This design was run with modified .lib files in place of the original ASAP7 PDK's. Gate delays, capacitances and power were changed (see the excerpt below), so these are not the results of the original ASAP7. The PDK's .lef, .gds and wire RC files are unchanged.

--- src/rtl/mem_bus_controller_if.sv ---
// rtl/mem_bus_controller_if.sv - requester, buffer and SRAM signal bundle for mem_bus_controller
interface mem_bus_controller_if #(parameter int ADDR_WIDTH = 16);
  logic                  reqA;
  logic                  weA;
  logic [ADDR_WIDTH-1:0] addrA;
  logic [7:0]            wdataA;
  logic                  reqB;
  logic                  weB;
  logic [ADDR_WIDTH-1:0] addrB;
  logic [7:0]            wdataB;
  logic                  ackA;
  logic                  ackB;
  logic [7:0]            rdData;
  logic                  busy;
  logic                  bufOe;
  logic                  bufWr;
  logic [7:0]            wdataOut;
  logic [7:0]            internalDataIn;
  logic [ADDR_WIDTH-1:0] ramAddr;
  logic                  ramCs_n;
  logic                  ramOe_n;
  logic                  ramWe_n;

  // master = requesters plus the buffer/SRAM environment
  modport master (
    output reqA, weA, addrA, wdataA, reqB, weB, addrB, wdataB, internalDataIn,
    input  ackA, ackB, rdData, busy, bufOe, bufWr, wdataOut, ramAddr, ramCs_n, ramOe_n, ramWe_n
  );

  modport slave (
    input  reqA, weA, addrA, wdataA, reqB, weB, addrB, wdataB, internalDataIn,
    output ackA, ackB, rdData, busy, bufOe, bufWr, wdataOut, ramAddr, ramCs_n, ramOe_n, ramWe_n
  );
endinterface

--- src/rtl/mem_bus_controller.sv ---
// rtl/mem_bus_controller.sv - two-port round-robin SRAM cycle sequencer driving the data buffer
module mem_bus_controller #(
  parameter int ADDR_WIDTH  = 16,
  parameter int WAIT_STATES = 2
) (
  input logic                clk,
  input logic                rst,
  mem_bus_controller_if.slave bus
);

  localparam int              WAIT_EFF  = (WAIT_STATES < 1) ? 1 : WAIT_STATES;
  localparam logic [3:0]      LAST_WAIT = 4'(WAIT_EFF - 1);

  typedef enum logic [1:0] {IDLE, SETUP, ACCESS, TURN} state_t;

  state_t                state, state_nx;
  logic [3:0]            wait_cnt, wait_cnt_nx;
  logic                  last_grant_b, last_grant_b_nx;
  logic                  grant_b, grant_b_nx;
  logic                  is_write, is_write_nx;
  logic                  pick_b;
  logic                  rd_capture;
  logic [ADDR_WIDTH-1:0] ram_addr, ram_addr_nx;
  logic [7:0]            wdata_out, wdata_out_nx;
  logic [7:0]            rd_data, rd_data_nx;
  logic                  ack_a, ack_a_nx, ack_b, ack_b_nx;
  logic                  busy_q, busy_nx;
  logic                  buf_oe, buf_oe_nx, buf_wr, buf_wr_nx;
  logic                  cs_n, cs_n_nx, oe_n, oe_n_nx, we_n, we_n_nx;

  always_ff @(posedge clk or posedge rst) begin
    if (rst) state <= IDLE;
    else     state <= state_nx;
  end

  always_comb begin
    state_nx        = state;
    wait_cnt_nx     = wait_cnt;
    last_grant_b_nx = last_grant_b;
    grant_b_nx      = grant_b;
    is_write_nx     = is_write;
    ram_addr_nx     = ram_addr;
    wdata_out_nx    = wdata_out;
    pick_b          = 1'b0;
    rd_capture      = 1'b0;

    case (state)
      IDLE: begin
        if (bus.reqA || bus.reqB) begin
          // on a tie the port that did not win last time takes the bus
          pick_b          = bus.reqB && (!bus.reqA || !last_grant_b);
          grant_b_nx      = pick_b;
          last_grant_b_nx = pick_b;
          is_write_nx     = pick_b ? bus.weB    : bus.weA;
          ram_addr_nx     = pick_b ? bus.addrB  : bus.addrA;
          wdata_out_nx    = pick_b ? bus.wdataB : bus.wdataA;
          state_nx        = SETUP;
        end
      end
      SETUP: begin
        wait_cnt_nx = 4'd0;
        state_nx    = ACCESS;
      end
      ACCESS: begin
        if (wait_cnt == LAST_WAIT) begin
          rd_capture = !is_write;
          state_nx   = TURN;
        end else begin
          wait_cnt_nx = wait_cnt + 4'd1;
        end
      end
      TURN:    state_nx = IDLE;
      default: state_nx = IDLE;
    endcase

    rd_data_nx = rd_capture ? bus.internalDataIn : rd_data;

    // strobes are decoded from the state being entered so they leave a flop
    ack_a_nx  = 1'b0;
    ack_b_nx  = 1'b0;
    buf_oe_nx = 1'b0;
    buf_wr_nx = 1'b0;
    cs_n_nx   = 1'b1;
    oe_n_nx   = 1'b1;
    we_n_nx   = 1'b1;
    busy_nx   = (state_nx != IDLE);

    case (state_nx)
      SETUP, ACCESS: begin
        cs_n_nx = 1'b0;
        if (is_write_nx) begin
          buf_wr_nx = 1'b1;
          we_n_nx   = (state_nx == SETUP);
        end else begin
          buf_oe_nx = 1'b1;
          oe_n_nx   = 1'b0;
        end
      end
      TURN: begin
        buf_wr_nx = is_write_nx;
        ack_a_nx  = !grant_b_nx;
        ack_b_nx  = grant_b_nx;
      end
      default: ;
    endcase
  end

  always_ff @(posedge clk or posedge rst) begin
    if (rst) begin
      wait_cnt     <= 4'd0;
      last_grant_b <= 1'b1;
      grant_b      <= 1'b0;
      is_write     <= 1'b0;
      ram_addr     <= '0;
      wdata_out    <= 8'd0;
      rd_data      <= 8'd0;
      ack_a        <= 1'b0;
      ack_b        <= 1'b0;
      busy_q       <= 1'b0;
      buf_oe       <= 1'b0;
      buf_wr       <= 1'b0;
      cs_n         <= 1'b1;
      oe_n         <= 1'b1;
      we_n         <= 1'b1;
    end else begin
      wait_cnt     <= wait_cnt_nx;
      last_grant_b <= last_grant_b_nx;
      grant_b      <= grant_b_nx;
      is_write     <= is_write_nx;
      ram_addr     <= ram_addr_nx;
      wdata_out    <= wdata_out_nx;
      rd_data      <= rd_data_nx;
      ack_a        <= ack_a_nx;
      ack_b        <= ack_b_nx;
      busy_q       <= busy_nx;
      buf_oe       <= buf_oe_nx;
      buf_wr       <= buf_wr_nx;
      cs_n         <= cs_n_nx;
      oe_n         <= oe_n_nx;
      we_n         <= we_n_nx;
    end
  end

  assign bus.ackA     = ack_a;
  assign bus.ackB     = ack_b;
  assign bus.rdData   = rd_data;
  assign bus.busy     = busy_q;
  assign bus.bufOe    = buf_oe;
  assign bus.bufWr    = buf_wr;
  assign bus.wdataOut = wdata_out;
  assign bus.ramAddr  = ram_addr;
  assign bus.ramCs_n  = cs_n;
  assign bus.ramOe_n  = oe_n;
  assign bus.ramWe_n  = we_n;

endmodule

--- src/flat_wrapper.sv ---
// flat-port wrapper written by rule: the top's interface ports become plain ports
module mem_bus_controller_flat 
#(
  parameter int ADDR_WIDTH  = 16,
  parameter int WAIT_STATES = 2
)
  (clk, rst, bus_reqA, bus_weA, bus_addrA, bus_wdataA, bus_reqB, bus_weB, bus_addrB, bus_wdataB, bus_internalDataIn, bus_ackA, bus_ackB, bus_rdData, bus_busy, bus_bufOe, bus_bufWr, bus_wdataOut, bus_ramAddr, bus_ramCs_n, bus_ramOe_n, bus_ramWe_n);
  mem_bus_controller_if #(.ADDR_WIDTH(ADDR_WIDTH)) bus_i ();
  input logic clk;
  input logic rst;
  input wire logic [$bits(bus_i.reqA)-1:0] bus_reqA;
  input wire logic [$bits(bus_i.weA)-1:0] bus_weA;
  input wire logic [$bits(bus_i.addrA)-1:0] bus_addrA;
  input wire logic [$bits(bus_i.wdataA)-1:0] bus_wdataA;
  input wire logic [$bits(bus_i.reqB)-1:0] bus_reqB;
  input wire logic [$bits(bus_i.weB)-1:0] bus_weB;
  input wire logic [$bits(bus_i.addrB)-1:0] bus_addrB;
  input wire logic [$bits(bus_i.wdataB)-1:0] bus_wdataB;
  input wire logic [$bits(bus_i.internalDataIn)-1:0] bus_internalDataIn;
  output wire logic [$bits(bus_i.ackA)-1:0] bus_ackA;
  output wire logic [$bits(bus_i.ackB)-1:0] bus_ackB;
  output wire logic [$bits(bus_i.rdData)-1:0] bus_rdData;
  output wire logic [$bits(bus_i.busy)-1:0] bus_busy;
  output wire logic [$bits(bus_i.bufOe)-1:0] bus_bufOe;
  output wire logic [$bits(bus_i.bufWr)-1:0] bus_bufWr;
  output wire logic [$bits(bus_i.wdataOut)-1:0] bus_wdataOut;
  output wire logic [$bits(bus_i.ramAddr)-1:0] bus_ramAddr;
  output wire logic [$bits(bus_i.ramCs_n)-1:0] bus_ramCs_n;
  output wire logic [$bits(bus_i.ramOe_n)-1:0] bus_ramOe_n;
  output wire logic [$bits(bus_i.ramWe_n)-1:0] bus_ramWe_n;
  assign bus_i.reqA = bus_reqA;
  assign bus_i.weA = bus_weA;
  assign bus_i.addrA = bus_addrA;
  assign bus_i.wdataA = bus_wdataA;
  assign bus_i.reqB = bus_reqB;
  assign bus_i.weB = bus_weB;
  assign bus_i.addrB = bus_addrB;
  assign bus_i.wdataB = bus_wdataB;
  assign bus_i.internalDataIn = bus_internalDataIn;
  assign bus_ackA = bus_i.ackA;
  assign bus_ackB = bus_i.ackB;
  assign bus_rdData = bus_i.rdData;
  assign bus_busy = bus_i.busy;
  assign bus_bufOe = bus_i.bufOe;
  assign bus_bufWr = bus_i.bufWr;
  assign bus_wdataOut = bus_i.wdataOut;
  assign bus_ramAddr = bus_i.ramAddr;
  assign bus_ramCs_n = bus_i.ramCs_n;
  assign bus_ramOe_n = bus_i.ramOe_n;
  assign bus_ramWe_n = bus_i.ramWe_n;
  mem_bus_controller #(.ADDR_WIDTH(ADDR_WIDTH), .WAIT_STATES(WAIT_STATES)) u_core (.clk(clk), .rst(rst), .bus(bus_i));
endmodule
--- config.mk ---
export PLATFORM = asap7
export DESIGN_NAME = mem_bus_controller_flat
export DESIGN_NICKNAME = d
export VERILOG_FILES = /design/src/rtl/mem_bus_controller_if.sv /design/src/rtl/mem_bus_controller.sv /design/src/flat_wrapper.sv
export SDC_FILE = /design/constraint.sdc
export NUM_CORES = 1
export LEC_CHECK = 0
export BC_NLDM_LIB_FILES = /design/modified/asap7sc7p5t_AO_RVT_FF_nldm_211120.lib /design/modified/asap7sc7p5t_INVBUF_RVT_FF_nldm_220122.lib /design/modified/asap7sc7p5t_OA_RVT_FF_nldm_211120.lib /design/modified/asap7sc7p5t_SIMPLE_RVT_FF_nldm_211120.lib /design/modified/asap7sc7p5t_SEQ_RVT_FF_nldm_220123.lib
export BUFFER_PORTS_ARGS = -buffer_cell BUFx2_ASAP7_75t_R
export CORE_MARGIN = 1
export CORE_UTILIZATION = 44
export CORNER = BC
export DETAILED_ROUTE_END_ITERATION = 7
export GPL_TIMING_DRIVEN = 0
export PLACE_DENSITY = 0.78
export SLEW_MARGIN = 20
export SYNTH_ARGS = -nofsm -noshare
export SYNTH_HDL_FRONTEND = slang
export SYNTH_SLANG_ARGS = --single-unit
--- constraint.sdc ---
# times in ps, capacitances in fF
create_clock -name clk -period 760 [get_ports clk]
set_clock_uncertainty 15 [all_clocks]
set_input_delay 114 -clock clk [delete_from_list [all_inputs] [get_ports clk]]
set_output_delay 114 -clock clk [all_outputs]
set_load 2 [all_outputs]
--- asap7_excerpts/config.mk ---
# Excerpt of asap7/config.mk
# A value set with ?= is a default, which the design's own settings replace.
export DONT_USE_CELLS          = *x1p*_ASAP7* *xp*_ASAP7*
export DONT_USE_CELLS          += SDF* ICG*
export MIN_ROUTING_LAYER       ?= M2
export MIN_CLK_ROUTING_LAYER   ?= M4
export MAX_ROUTING_LAYER       ?= M7
--- asap7_excerpts/tech.lef ---
# Excerpt of asap7/lef/asap7_tech_1x_201209.lef
LAYER M2
  TYPE ROUTING ;
  DIRECTION HORIZONTAL ;
  WIDTH 0.018 ;
  PITCH 0.045 0.036 ;
END M2
LAYER M3
  TYPE ROUTING ;
  DIRECTION VERTICAL ;
  PITCH 0.036 ;
  WIDTH 0.018 ;
END M3
LAYER M4
  TYPE ROUTING ;
  DIRECTION HORIZONTAL ;
  PITCH 0.048 ;
  WIDTH 0.024 ;
END M4
LAYER M5
  TYPE ROUTING ;
  DIRECTION VERTICAL ;
  PITCH 0.048 ;
  WIDTH 0.024 ;
END M5
LAYER M6
  TYPE ROUTING ;
  DIRECTION HORIZONTAL ;
  PITCH 0.064 ;
  WIDTH 0.032 ;
END M6
LAYER M7
  TYPE ROUTING ;
  DIRECTION VERTICAL ;
  PITCH 0.064 ;
  WIDTH 0.032 ;
  TYPE ROUTING ;
  DIRECTION VERTICAL ;
END M7
# Excerpt of asap7/lef/asap7sc7p5t_28_R_1x_220121a.lef
SITE asap7sc7p5t
  CLASS CORE ;
  SIZE 0.054 BY 0.270 ;
END asap7sc7p5t
--- asap7_excerpts/setRC.tcl ---
# Excerpt of asap7/setRC.tcl
# Resistance in kohm and capacitance in fF, per um of wire. Final timing uses extracted values instead.
set_layer_rc -layer M2 -resistance 4.62311E-02 -capacitance 1.84542E-01
set_layer_rc -layer M3 -resistance 3.63251E-02 -capacitance 1.53955E-01
set_layer_rc -layer M4 -resistance 2.03083E-02 -capacitance 1.89434E-01
set_layer_rc -layer M5 -resistance 1.93005E-02 -capacitance 1.71593E-01
set_layer_rc -layer M6 -resistance 1.18619E-02 -capacitance 1.76146E-01
set_layer_rc -layer M7 -resistance 1.25311E-02 -capacitance 1.47030E-01
set_wire_rc -signal -resistance 3.23151E-02 -capacitance 1.73323E-01
set_wire_rc -clock -resistance 5.13971E-02 -capacitance 1.44549E-01
--- asap7_excerpts/modified/cells.lib ---
/* Modified .lib (not the original ASAP7 values) */
/* An excerpt, not the whole library; the values are the modified ones that the flow read. It holds,
   for a selection of cell families, the type with the most instances after synthesis of the first
   run. It also covers part of the worst setup path after synthesis of the first run. Some of that
   path's arcs have their delay table, with only the index points near the path's slews and loads.
   Of an arc's conditions, only those that set its delay on the path are kept. The other tables are
   samples, cut to their first index points. Units and nominal conditions, the same in each file,
   are given once. Everything else is left out. */
/* /design/modified/asap7sc7p5t_AO_RVT_FF_nldm_211120.lib (modified) */
library (asap7sc7p5t_AO_RVT_FF_nldm_211120) {
  delay_model : table_lookup;
  capacitive_load_unit (1,ff);
  leakage_power_unit : "1pW";
  time_unit : "1ps";
  voltage_unit : "1V";
  nom_voltage : 0.77;
  lu_table_template (delay_template_7x7_x1) {
    variable_1 : input_net_transition;
    variable_2 : total_output_net_capacitance;
  }
  power_lut_template (power_template_7x7_x1) {
    variable_1 : input_transition_time;
    variable_2 : total_output_net_capacitance;
  }
  cell (AO21x1_ASAP7_75t_R) {
    area : 0.08748;
    leakage_power () {
      value : 169.771;
    }
    pin (Y) {
      direction : output;
      function : "(A1 * A2) + (B)";
      timing () {
        related_pin : "A1";
        timing_sense : positive_unate;
        timing_type : combinational;
        cell_fall (delay_template_7x7_x1) {
          index_1 ("20, 40");
          index_2 ("0.72, 1.44");
          values ( \
            "20.4885, 22.9092", \
            "25.1177, 27.5928" \
          );
        }
      }
      internal_power () {
        related_pin : "B";
        when : "(!A1 * !A2)";
        rise_power (power_template_7x7_x1) {
          index_1 ("5, 10");
          index_2 ("0.72, 1.44");
          values ( \
            "0.0809659, 0.084775", \
            "0.0770783, 0.0802126" \
          );
        }
      }
    }
    pin (A1) {
      direction : input;
      capacitance : 0.483606;
    }
    pin (A2) {
      direction : input;
      capacitance : 0.494655;
    }
    pin (B) {
      direction : input;
      capacitance : 0.494881;
    }
  }
  cell (AOI221x1_ASAP7_75t_R) {
    area : 0.20412;
    pin (Y) {
      direction : output;
      function : "(!A1 * !B1 * !C) + (!A1 * !B2 * !C) + (!A2 * !B1 * !C) + (!A2 * !B2 * !C)";
      timing () {
        related_pin : "A2";
        timing_sense : negative_unate;
        timing_type : combinational;
        when : "(A1 * B1 * !B2 * !C)";
        cell_rise (delay_template_7x7_x1) {
          index_1 ("10, 20");
          index_2 ("0.72, 1.44");
          values ( \
            "12.8919, 15.9386", \
            "14.7917, 18.0263" \
          );
        }
      }
    }
    pin (A1) {
      direction : input;
      capacitance : 0.761017;
    }
    pin (A2) {
      direction : input;
      capacitance : 0.725173;
    }
    pin (B1) {
      direction : input;
      capacitance : 0.762885;
    }
    pin (B2) {
      direction : input;
      capacitance : 0.731014;
    }
    pin (C) {
      direction : input;
      capacitance : 0.743606;
    }
  }
}
/* /design/modified/asap7sc7p5t_INVBUF_RVT_FF_nldm_220122.lib (modified) */
library (asap7sc7p5t_INVBUF_RVT_FF_nldm_211120) {
  lu_table_template (delay_template_7x7_x1) {
    variable_1 : input_net_transition;
    variable_2 : total_output_net_capacitance;
  }
  cell (BUFx2_ASAP7_75t_R) {
    area : 0.0729;
    leakage_power () {
      value : 198.311;
    }
    pin (Y) {
      direction : output;
      function : "A";
    }
    pin (A) {
      direction : input;
      capacitance : 0.455863;
    }
  }
  cell (BUFx6f_ASAP7_75t_R) {
    area : 0.1458;
    pin (Y) {
      direction : output;
      function : "A";
      timing () {
        related_pin : "A";
        timing_sense : positive_unate;
        timing_type : combinational;
        cell_rise (delay_template_7x7_x1) {
          index_1 ("5, 10, 20");
          index_2 ("2.88, 5.76, 11.52");
          values ( \
            "16.8812, 19.4462, 23.8819", \
            "19.2604, 21.8124, 26.2095", \
            "23.0885, 25.6702, 30.0863" \
          );
        }
        cell_fall (delay_template_7x7_x1) {
          index_1 ("5, 10");
          index_2 ("2.88, 5.76, 11.52");
          values ( \
            "17.6098, 20.0724, 24.2109", \
            "20.1813, 22.626, 26.795" \
          );
        }
      }
    }
    pin (A) {
      direction : input;
      capacitance : 1.0532;
    }
  }
  cell (INVx1_ASAP7_75t_R) {
    area : 0.04374;
    leakage_power () {
      value : 43.0534;
    }
    pin (Y) {
      direction : output;
      function : "!A";
      timing () {
        related_pin : "A";
        timing_sense : negative_unate;
        timing_type : combinational;
        cell_fall (delay_template_7x7_x1) {
          index_1 ("5, 10");
          index_2 ("1.44, 2.88, 5.76");
          values ( \
            "7.78212, 11.8698, 20.007", \
            "9.68279, 13.871, 21.929" \
          );
        }
      }
    }
    pin (A) {
      direction : input;
      capacitance : 0.64953;
    }
  }
}
/* /design/modified/asap7sc7p5t_OA_RVT_FF_nldm_211120.lib (modified) */
library (asap7sc7p5t_OA_RVT_FF_nldm_211120) {
  lu_table_template (delay_template_7x7_x1) {
    variable_1 : input_net_transition;
    variable_2 : total_output_net_capacitance;
  }
  power_lut_template (power_template_7x7_x1) {
    variable_1 : input_transition_time;
    variable_2 : total_output_net_capacitance;
  }
  cell (OA21x2_ASAP7_75t_R) {
    area : 0.10206;
    leakage_power () {
      value : 161.014;
    }
    pin (Y) {
      direction : output;
      function : "(A1 * B) + (A2 * B)";
      timing () {
        related_pin : "A1";
        timing_sense : positive_unate;
        timing_type : combinational;
        cell_rise (delay_template_7x7_x1) {
          index_1 ("5, 10, 20");
          index_2 ("1.44, 2.88, 5.76");
          values ( \
            "17.9893, 20.9, 25.8856", \
            "19.6702, 22.5816, 27.5634", \
            "22.893, 25.7744, 30.746" \
          );
        }
      }
      internal_power () {
        related_pin : "B";
        when : "(!A1 * A2)";
        rise_power (power_template_7x7_x1) {
          index_1 ("5, 10");
          index_2 ("1.44, 2.88, 5.76");
          values ( \
            "0.114972, 0.120293, 0.126222", \
            "0.111848, 0.116815, 0.12306" \
          );
        }
      }
    }
    pin (A1) {
      direction : input;
      capacitance : 0.476135;
    }
    pin (A2) {
      direction : input;
      capacitance : 0.499337;
    }
    pin (B) {
      direction : input;
      capacitance : 0.489967;
    }
  }
}
/* /design/modified/asap7sc7p5t_SIMPLE_RVT_FF_nldm_211120.lib (modified) */
library (asap7sc7p5t_SIMPLE_RVT_FF_nldm_250407) {
  lu_table_template (delay_template_7x7) {
    variable_1 : input_net_transition;
    variable_2 : total_output_net_capacitance;
  }
  cell (AND2x2_ASAP7_75t_R) {
    area : 0.08748;
    cell_leakage_power : 213.851;
    leakage_power () {
      value : 213.851;
    }
    pin (Y) {
      direction : output;
      function : "(A * B)";
      timing () {
        related_pin : "B";
        timing_sense : positive_unate;
        timing_type : combinational;
        cell_rise (delay_template_7x7) {
          index_1 ("5, 10, 20");
          index_2 ("1.44, 2.88, 5.76");
          values ( \
            "17.1721, 20.1355, 25.2309", \
            "18.8887, 21.8393, 26.9505", \
            "22.0353, 24.9844, 30.1197" \
          );
        }
      }
    }
    pin (A) {
      direction : input;
      capacitance : 0.571182;
    }
    pin (B) {
      direction : input;
      capacitance : 0.582781;
    }
  }
  cell (NAND2x1_ASAP7_75t_R) {
    area : 0.08748;
    cell_leakage_power : 88.3576;
    leakage_power () {
      value : 88.3576;
    }
    pin (Y) {
      direction : output;
      function : "(!A) + (!B)";
      timing () {
        related_pin : "A";
        timing_sense : negative_unate;
        timing_type : combinational;
        cell_rise (delay_template_7x7) {
          index_1 ("5, 10");
          index_2 ("0.72, 1.44, 2.88");
          values ( \
            "10.5467, 13.2698, 18.563", \
            "12.7758, 15.5152, 20.8444" \
          );
        }
      }
    }
    pin (A) {
      direction : input;
      capacitance : 1.15451;
    }
    pin (B) {
      direction : input;
      capacitance : 1.15619;
    }
  }
  cell (NOR2x1_ASAP7_75t_R) {
    area : 0.08748;
    cell_leakage_power : 87.6172;
    leakage_power () {
      value : 87.6172;
    }
    pin (Y) {
      direction : output;
      function : "(!A * !B)";
      timing () {
        related_pin : "A";
        timing_sense : negative_unate;
        timing_type : combinational;
        cell_rise (delay_template_7x7) {
          index_1 ("5, 10, 20");
          index_2 ("0.72, 1.44, 2.88");
          values ( \
            "5.56019, 7.10824, 10.136", \
            "6.55892, 8.15638, 11.1993", \
            "7.8456, 9.75021, 13.1314" \
          );
        }
      }
    }
    pin (A) {
      direction : input;
      capacitance : 0.827974;
    }
    pin (B) {
      direction : input;
      capacitance : 0.839184;
    }
  }
  cell (OR2x2_ASAP7_75t_R) {
    area : 0.08748;
    cell_leakage_power : 259.522;
    leakage_power () {
      value : 259.522;
    }
    pin (Y) {
      direction : output;
      function : "(A) + (B)";
      timing () {
        related_pin : "A";
        timing_sense : positive_unate;
        timing_type : combinational;
        cell_rise (delay_template_7x7) {
          index_1 ("5, 10");
          index_2 ("1.44, 2.88");
          values ( \
            "14.9979, 17.4709", \
            "16.6366, 19.1033" \
          );
        }
      }
    }
    pin (A) {
      direction : input;
      capacitance : 0.48226;
    }
    pin (B) {
      direction : input;
      capacitance : 0.480515;
    }
  }
  cell (TIEHIx1_ASAP7_75t_R) {
    area : 0.04374;
    cell_leakage_power : 1.72104;
    leakage_power () {
      value : 1.72104;
    }
    pin (H) {
      direction : output;
      function : "1";
    }
  }
}
/* /design/modified/asap7sc7p5t_SEQ_RVT_FF_nldm_220123.lib (modified) */
library (asap7sc7p5t_SEQ_RVT_FF_nldm_220123) {
  lu_table_template (delay_template_7x7) {
    variable_1 : input_net_transition;
    variable_2 : total_output_net_capacitance;
  }
  power_lut_template (passive_power_template_7x1) {
    variable_1 : input_transition_time;
  }
  cell (DFFASRHQNx1_ASAP7_75t_R) {
    area : 0.37908;
    leakage_power () {
      value : 240.245;
    }
    pin (QN) {
      direction : output;
      function : "IQN";
      timing () {
        related_pin : "CLK";
        timing_sense : non_unate;
        timing_type : rising_edge;
        cell_rise (delay_template_7x7) {
          index_1 ("5, 10, 20");
          index_2 ("0.72, 1.44, 2.88");
          values ( \
            "56.1547, 61.5232, 70.3842", \
            "58.4577, 63.8415, 72.7068", \
            "62.5735, 67.958, 76.8225" \
          );
        }
      }
    }
    pin (CLK) {
      direction : input;
      capacitance : 0.543404;
      internal_power () {
        when : "(!D * !RESETN * !SETN * !QN)";
        rise_power (passive_power_template_7x1) {
          index_1 ("5, 10, 20");
          values ( \
            "0.27429, 0.270321, 0.266477" \
          );
        }
      }
    }
    pin (D) {
      direction : input;
      capacitance : 0.673303;
    }
    pin (RESETN) {
      direction : input;
      capacitance : 0.867142;
    }
    pin (SETN) {
      direction : input;
      capacitance : 1.25762;
    }
    ff (IQN,IQNN) {
      clear : "!SETN";
      clocked_on : "CLK";
      next_state : "!D";
      preset : "!RESETN";
    }
  }
}
Results with the modified .lib:
# ---- Use of the excerpt's cells after synthesis of the first run
# lib_cell n total_area_um2
set synth_cells_by_type {}
lappend synth_cells_by_type {INVx1 50 2.187}
lappend synth_cells_by_type {DFFASRHQNx1 49 18.575}
lappend synth_cells_by_type {AO21x1 38 3.324}
lappend synth_cells_by_type {OA21x2 34 3.470}
lappend synth_cells_by_type {OR2x2 28 2.449}
lappend synth_cells_by_type {BUFx2 13 0.948}
lappend synth_cells_by_type {AND2x2 6 0.525}
lappend synth_cells_by_type {BUFx6f 5 0.729}
lappend synth_cells_by_type {NAND2x1 3 0.262}
lappend synth_cells_by_type {AOI221x1 1 0.204}
lappend synth_cells_by_type {NOR2x1 1 0.087}
lappend synth_cells_by_type {TIEHIx1 1 0.044}
lappend synth_cells_by_type {{types not in the excerpt (15)} 55 6.022}
lappend synth_cells_by_type {total 284 38.827}

# ---- Cell delays on the worst setup path before layout of the first run
# OpenSTA, ideal clock, no wires.
dict set report synth_path_start {
  path_type {in2reg}
  port_arrival_ps 114.0
}
# lib_cell pins edges in_slew_ps fanout output_load_fF cell_delay_ps t_out_ps
set synth_path_arcs {}
lappend synth_path_arcs {INVx1 A->Y rise->fall 0.0 8 3.64 12.0 126.0}
lappend synth_path_arcs {AO21x1 A1->Y fall->fall 22.7 1 1.05 22.2 148.3}
lappend synth_path_arcs {BUFx6f A->Y fall->fall 10.0 10 4.97 21.9 170.2}
lappend synth_path_arcs {AOI221x1 A2->Y fall->rise 11.5 1 1.05 14.6 184.8}
lappend synth_path_arcs {BUFx6f A->Y rise->rise 19.2 5 3.87 23.7 208.5}
lappend synth_path_arcs {AND2x2 B->Y rise->rise 11.5 1 0.67 17.8 226.3}
dict set report synth_path_end {
  t_arrival_ps 226.3
  t_required_ps 722.6
  setup_slack_ps 496.3
}

Results with the modified .lib:
==> results of run 1 <==
[worst max-delay path, delay by kind of cell (launching register included)]
| family | cells | cell delay [ps] |
|---|---|---|
| DFF | 1 | 72 |
| buffers and inverters | 2 | 39 |
[layer usage]
metal	vias up	global-route usage, %
M1	1200	-
M2	1596	16.9
M3	186	16.4
M4	74	2.75
M5	0	4.21
M6	0	0
M7	-	0
[cell families (layout without fill, tap and decap cells)]
kind of cell	count (synthesis)	after routing	synth area share, %
buffers and inverters	76	187	11.8
flip-flops	49	49	47.8
AO/OA/AOI/OAI	110	110	29.1
AND/OR/NAND/NOR	48	48	11.2
other	1	49	0.113
[power by group]
part	switching, uW	internal [uW]	total (uW)
Combinational	137	110	247
Clock	34.8	10.0	44.9
Sequential	15.1	135	150
[sequential cells by signal (all words and copies together) (netlist names)]
register / cells
u_core.bus.wdataOut: 8
u_core.last_grant_b: 1
u_core.wait_cnt: 4
u_core.bus.ramWe_n: 1
u_core.bus.bufWr: 1
u_core.bus.ramAddr: 16
u_core.bus.ackA: 1
u_core.bus.busy: 1
u_core.bus.ramCs_n: 1
u_core.bus.ackB: 1
u_core.grant_b: 1
u_core.is_write: 1
u_core.bus.bufOe: 1
u_core.bus.ramOe_n: 1
u_core.bus.rdData: 8
u_core.state: 2
[layout make-up]
class	instances	area share, %
well taps	68	3.83
clock buffers	5	0.704
plain buffers	25	4.48
multi-input cells	158	30.2
flip-flops and latches	49	35.9
tie cells	49	4.14
clock inverters	3	0.929
inverters	51	4.36
repair buffers	103	15.5
[worst paths after layout]
check	startpoint	endpoint	slack (ps)	cells after the start
max	u_core.bus.ramAddr[14]$_DFFE_PP0P_	bus_ramAddr[14]	453	2
min	rst	u_core.bus.rdData[1]$_DFFE_PP0P_	25	2
max reg2reg	u_core.state[0]$_DFF_PP0_	u_core.bus.rdData[4]$_DFFE_PP0P_	482	5
min reg2reg	u_core.grant_b$_DFF_PP0_	u_core.grant_b$_DFF_PP0_	49	2
max in group asynchronous	rst	u_core.bus.ramOe_n$_DFF_PP1_	577	4
min in group clk	bus_internalDataIn[0]	u_core.bus.rdData[0]$_DFFE_PP0P_	39	2
[cells in the mapped netlist (all sizes together)]
master | number | area, um^2
AOI221 | 1 | 0.204
BUF | 25 | 2.32
INV | 51 | 2.25
NAND2 | 4 | 0.408
OR4 | 1 | 0.102
AND3 | 2 | 0.175
OR2 | 28 | 2.45
AND4 | 1 | 0.102
NOR2 | 1 | 0.0875
AO21 | 39 | 3.43
TIEHI | 1 | 0.0437
OA211 | 28 | 3.27
DFFASRHQN | 49 | 18.6
OR5 | 1 | 0.117
AND5 | 1 | 0.117
AO32 | 2 | 0.233
OA21 | 34 | 3.47
AOI21 | 3 | 0.350
OAI21 | 3 | 0.350
OR3 | 3 | 0.262
AND2 | 6 | 0.525
[per-stage QoR]
stage / hold WS (ps) / total power [uW] / utilization [%] / instance area (um^2) / setup slack [ps]
after floorplan: 46.4 / 336 / - / 40.9 / 438
after global placement: 49.0 / 396 / 58.6 / 50.3 / 377
after detailed placement: 49.9 / 400 / 59.4 / 50.9 / 452
after CTS: 24.7 / 445 / 60.4 / 51.8 / 451
after global routing: 20.3 / 463 / 60.4 / 51.8 / 442
final: 25.5 / 442 / 60.4 / 51.8 / 453
==> flow_summary_export.csv, run 1 <==
group,metric,value,unit
die,die-area,130,um^2
global_routing,grt_pass1_wl,1360,um
synth,yosys_register_bits,49,
drt,drt-total-wl,844,um
final_layout,num-nets-final,504,
timing,rsz0062_at_grt,"no",
job,cap_violations,0,
drt,routed.top_layer,"M5",
setup_path,endpoint_kind,"output port",
timing,hold_viol_final,0,
die,start_util,45.3,%
clock_network,clk_pin_slew_worst_paths,56,ps
final_layout,layout_commonest_cell,"BUFx2",
synth,yosysWarningCount,1,
synth,seq_area_frac_synth,47.8,%
run_status,outcome,"finished, final reports clean",
power,power_density,8540,nW/um^2
global_routing,grt_max_degree,22,
final_layout,regArea,18.6,um^2
setup_path,start_kind,"flop",
final_layout,n_antenna_cell,0,
final_layout,n_fill_cell,525,
die,io_pins,102,
setup_path,arrival,178,ps
setup_path,cp_slowest_stage_delay,72,ps
clock_network,postCtsSetupRepairBufs,0,
clock_network,hold_buffers,0,
drt,dr.pass1.iters,3,
clock_network,cts_num_sinks,49,
synth,syn_inst,284,
clock_network,cts-resized-gates,0,
power,ir_worst_vdd,2.10,mV
setup_path,crit_chain,"INVx1 -> BUFx2",
setup_path,crit_type,"flop to output port",
timing,finalCritPeriodShare,40.4,%
drt,avgViaCountPerCell,5.98,
synth,syn_avg_cell_area,0.137,um^2
die,rows,34,
placement,dp_cells,503,
drt,drtAntennaViolNets,0,
setup_path,critPathMaxFanout,2,
drt,wl_m4,86,um
placement,gp_congestion,0.552,
power,leakage,0.0479,uW
synth,synth_cell_types,27,
drt,drc_errors,0,
final_layout,multi_input_area,15.6,um^2
placement,port-buffer-count,101,
clock_network,htree_num_levels,2,
clock_network,cts_tree,"built",
min_path,hold_class,"input port to asynchronous set/reset pin",
global_routing,grtUsageTotal,8.18,%
timing,setup_viol,0,
die,die_x,11.4,um
clock_network,clock_latency,65,ps
clock_network,cts_buffers,5,
final_layout,drive_gt1_share,53.3,%
drt,num_vias,3056,
setup_path,required,631,ps
drt,wl_per_cell,1.65,um
drt,wl_m2,285,um
die,core_area,85.8,um^2
placement,detailed_place_hpwl,669,um
die,die_height,11.4,um
final_layout,final_cell_mix,"BUFx2, INVx1, DFFASRHQNx1, TIEHIx1, AO21x1",
synth,netlist_area,38.8,um^2
timing,slew_violations,0,
timing,max_freq,3.26,GHz
setup_path,critPathSlowestCell,"DFFASRHQNx1",
final_layout,instances_no_fill,511,
drt,drt_iter0_drc,104,
clock_network,ctsLongestPathBuffers,2,
global_routing,grt_overflow_total,0,
timing,maxSlewHeadroom,81.4,%
timing,worstMarginPinSlew,59.6,ps
timing,fin_setup_tns,0,ps
timing,fin_crit,307,ps
drt,m3_wirelength,402,um
global_routing,grt_pass1_vias,3065,
clock_network,cts_root_buf,"BUFx2",
final_layout,synthToLayoutAreaGrowth,33.3,%
No activity file was read; power rests on OpenSTA's default activity.
==> run 2: changes to the inputs <==
--- a/config.mk
+++ b/config.mk
@@ -12,7 +12,7 @@
 export CORNER = BC
 export DETAILED_ROUTE_END_ITERATION = 7
 export GPL_TIMING_DRIVEN = 0
-export PLACE_DENSITY = 0.78
+export PLACE_DENSITY = 0.8
 export SLEW_MARGIN = 20
 export SYNTH_ARGS = -nofsm -noshare
 export SYNTH_HDL_FRONTEND = slang
==> constraint.sdc (replaced) <==
# times in ps, capacitances in fF
create_clock -name clk -period 270 [get_ports clk]
set_clock_uncertainty 15 [all_clocks]
set_input_delay 40.5 -clock clk [delete_from_list [all_inputs] [get_ports clk]]
set_output_delay 40.5 -clock clk [all_outputs]
set_load 2 [all_outputs]
Results with the modified .lib:
==> run 2 against run 1 <==
  * Via count up 15%
  * Flip-flop and latch count unchanged
  * Combinational power rose to 3.2 times the previous value
  * Setup slack worse by 450 ps
  * Global-route usage up 1.1 points
  * Sequential share of layout area down 4.2 points
  * Count of clock-buffer cells in the layout up 1
  * Total power rose to 3.0 times the previous value
  * Wire length up 19%
  * Critical path type is now flop to flop
  * Largest cell class unchanged
  * Largest power group unchanged
==> flow_summary_export.csv, run 2 (synthesis gave the netlist of run 1 again) <==
group,metric,value,unit
final_layout,synthToLayoutAreaGrowth,51.0,%
drt,avgViaCountPerCell,5.88,
setup_path,r2r-end,"u_core.bus.ramWe_n$_DFF_PP1_",
clock_network,cts_root_buf,"BUFx2",
drt,drtAntennaViolNets,0,
power,swShare,41.1,%
setup_path,r2r_cells,7,
power,leakage,0.0602,uW
final_layout,num-nets-final,592,
timing,max_freq,3.76,GHz
timing,fin_crit,266,ps
clock_network,cts_buffers,5,
global_routing,grt_pass1_wl,1520,um
die,die_x,11.4,um
power,comb_power_share,59.3,%
min_path,hold_end,"u_core.bus.ramAddr[9]$_DFFE_PP0P_",
drt,drt-total-wl,1000,um
global_routing,grt_pass1_vias,3335,
min_path,hold_start,"bus_addrA[9]",
die,die-area,130,um^2
clock_network,cts_tree,"built",
drt,drc_errors,0,
timing,maxSlewHeadroom,77.8,%
die,core_area,85.8,um^2
global_routing,grt_max_degree,20,
min_path,whs_path_depth,4,
timing,fin_hold_ws,4.49,ps
final_layout,final_cell_mix,"BUFx2, DFFASRHQNx1, TIEHIx1, INVx1, AO21x1",
timing,setup_viol,0,
global_routing,grt_overflow_total,0,
setup_path,required,298,ps
setup_path,endpoint_kind,"flop",
final_layout,design_area,58.6,um^2
drt,wl_per_cell,1.67,um
setup_path,critPathMaxFanout,6,
clock_network,htree_num_levels,2,
setup_path,crit_type,"flop to flop",
clock_network,clock_latency,64,ps
clock_network,clk_pin_slew_worst_paths,51,ps
run_status,outcome,"finished, final reports clean",
power,seqPwrFrac,31.7,%
drt,drt_iter0_drc,114,
final_layout,layout_commonest_cell,"BUFx2",
placement,pre_cts_slack,9.43,ps
setup_path,regToRegSetupSlack,4,ps
clock_network,ctsLongestPathBuffers,2,
timing,hold_viol_final,0,
power,internal_power,779,uW
timing,worstMarginPinSlew,71.0,ps
placement,detailed_place_hpwl,661,um
timing,fin_setup_tns,0,ps
power,switchingPower,544,uW
final_layout,drive_gt1_share,61.4,%
clock_network,cts_num_sinks,49,
timing,fin_ws,4.08,ps
die,io_pins,102,
placement,port-buffer-count,101,
placement,place_area,50.9,um^2
job,cap_violations,0,
setup_path,r2r-start,"u_core.state[0]$_DFF_PP0_",
die,rows,34,
final_layout,n_antenna_cell,0,
timing,slew_violations,0,
die,start_util,45.3,%
power,ir_worst_vdd,5.89,mV
power,power_density,22600,nW/um^2
timing,finalCritPeriodShare,98.5,%
min_path,hold_class,"input port to flop",
final_layout,largest_reg_flops,16,
setup_path,arrival,293,ps
global_routing,grtUsageTotal,9.33,%
drt,dr.pass1.iters,4,
power,power_frac_clock,9.0,%
die,die_height,11.4,um
setup_path,start_kind,"flop",
drt,num_vias,3520,
placement,gp_congestion,0.550,
==> run 2: cell count changes in the layout (fill, tap and decap cells not counted), sizes merged <==
cell	delta
BUF	+89
CKINVDC	-1
==> run 2: worst max-delay path by stage <==
stage	from	to	slack, ps	cells past startpoint
2_1_floorplan	u_core.state[0]$_DFF_PP0_	u_core.bus.rdData[0]$_DFFE_PP0P_	21	5
3_3_place_gp	rst	u_core.bus.ramCs_n$_DFF_PP1_	-38	2
3_5_place_dp	u_core.state[0]$_DFF_PP0_	u_core.bus.rdData[5]$_DFFE_PP0P_	9	5
4_1_cts	u_core.state[0]$_DFF_PP0_	u_core.bus.rdData[2]$_DFFE_PP0P_	0.2	5
5_1_grt	u_core.wait_cnt[0]$_DFFE_PP0P_	u_core.bus.rdData[1]$_DFFE_PP0P_	-3	6
6_report	u_core.state[0]$_DFF_PP0_	u_core.bus.ramWe_n$_DFF_PP1_	4	7
==> run 2: area by class of cell <==
cell class / instances / area (um^2)
inverters: 51 / 2.29
clock buffers: 6 / 0.452
plain buffers: 25 / 2.43
clock inverters: 2 / 0.146
multi-input cells: 158 / 15.8
tie cells: 49 / 2.14
fillers: 437 / 27.1
well taps: 68 / 1.98
flip-flops and latches: 49 / 18.6
repair buffers: 191 / 14.8
==> run 2: critical path, cell delays in order, from the launching register on <==
cell	delay, ps
DFFASRHQNx1	87
BUFx6f	33
NAND2x2	12
AO21x1	15
BUFx6f	21
AOI221x1	18
BUFx6f	29
NAND2x1	12
==> run 2: per-stage QoR <==
step / util, % / total power, uW / std cells
6_report: 68.4 / 1320 / 599
5_1_grt: 68.4 / 1380 / 599
4_1_cts: 64.7 / 1260 / 565
3_5_place_dp: 59.3 / 1120 / 503
3_3_place_gp: 58.6 / 1110 / 501
2_1_floorplan: - / 947 / 332
==> run 2: timing repair <==
| action | CTS | global route |
|---|---|---|
| endpoints found under the hold margin | 51 | 12 |
| gates resized for setup | 1 | 8 |
| pin swaps | 0 | 1 |
| gates cloned | 0 | 1 |
| hold buffers | 54 | 12 |
| setup buffers | 0 | 21 |
| endpoints found under the setup margin | 8 | 19 |
==> run 2: layer usage <==
layer	vias up	track usage, %	wire, um
M1	1376	-	-
M2	1840	19.0	339
M3	230	19.3	496
M4	74	2.62	94
M5	0	4.77	72
M6	0	0	0
M7	-	0	0
==> run 2: power by group through the flow <==
stage / clock [uW] / sequential (uW) / combinational [uW]
global route: 129 / 426 / 826
floorplan: 0 / 425 / 522
CTS: 121 / 423 / 714
detailed placement: 0 / 428 / 696
finish: 119 / 419 / 785
global placement: 0 / 430 / 684
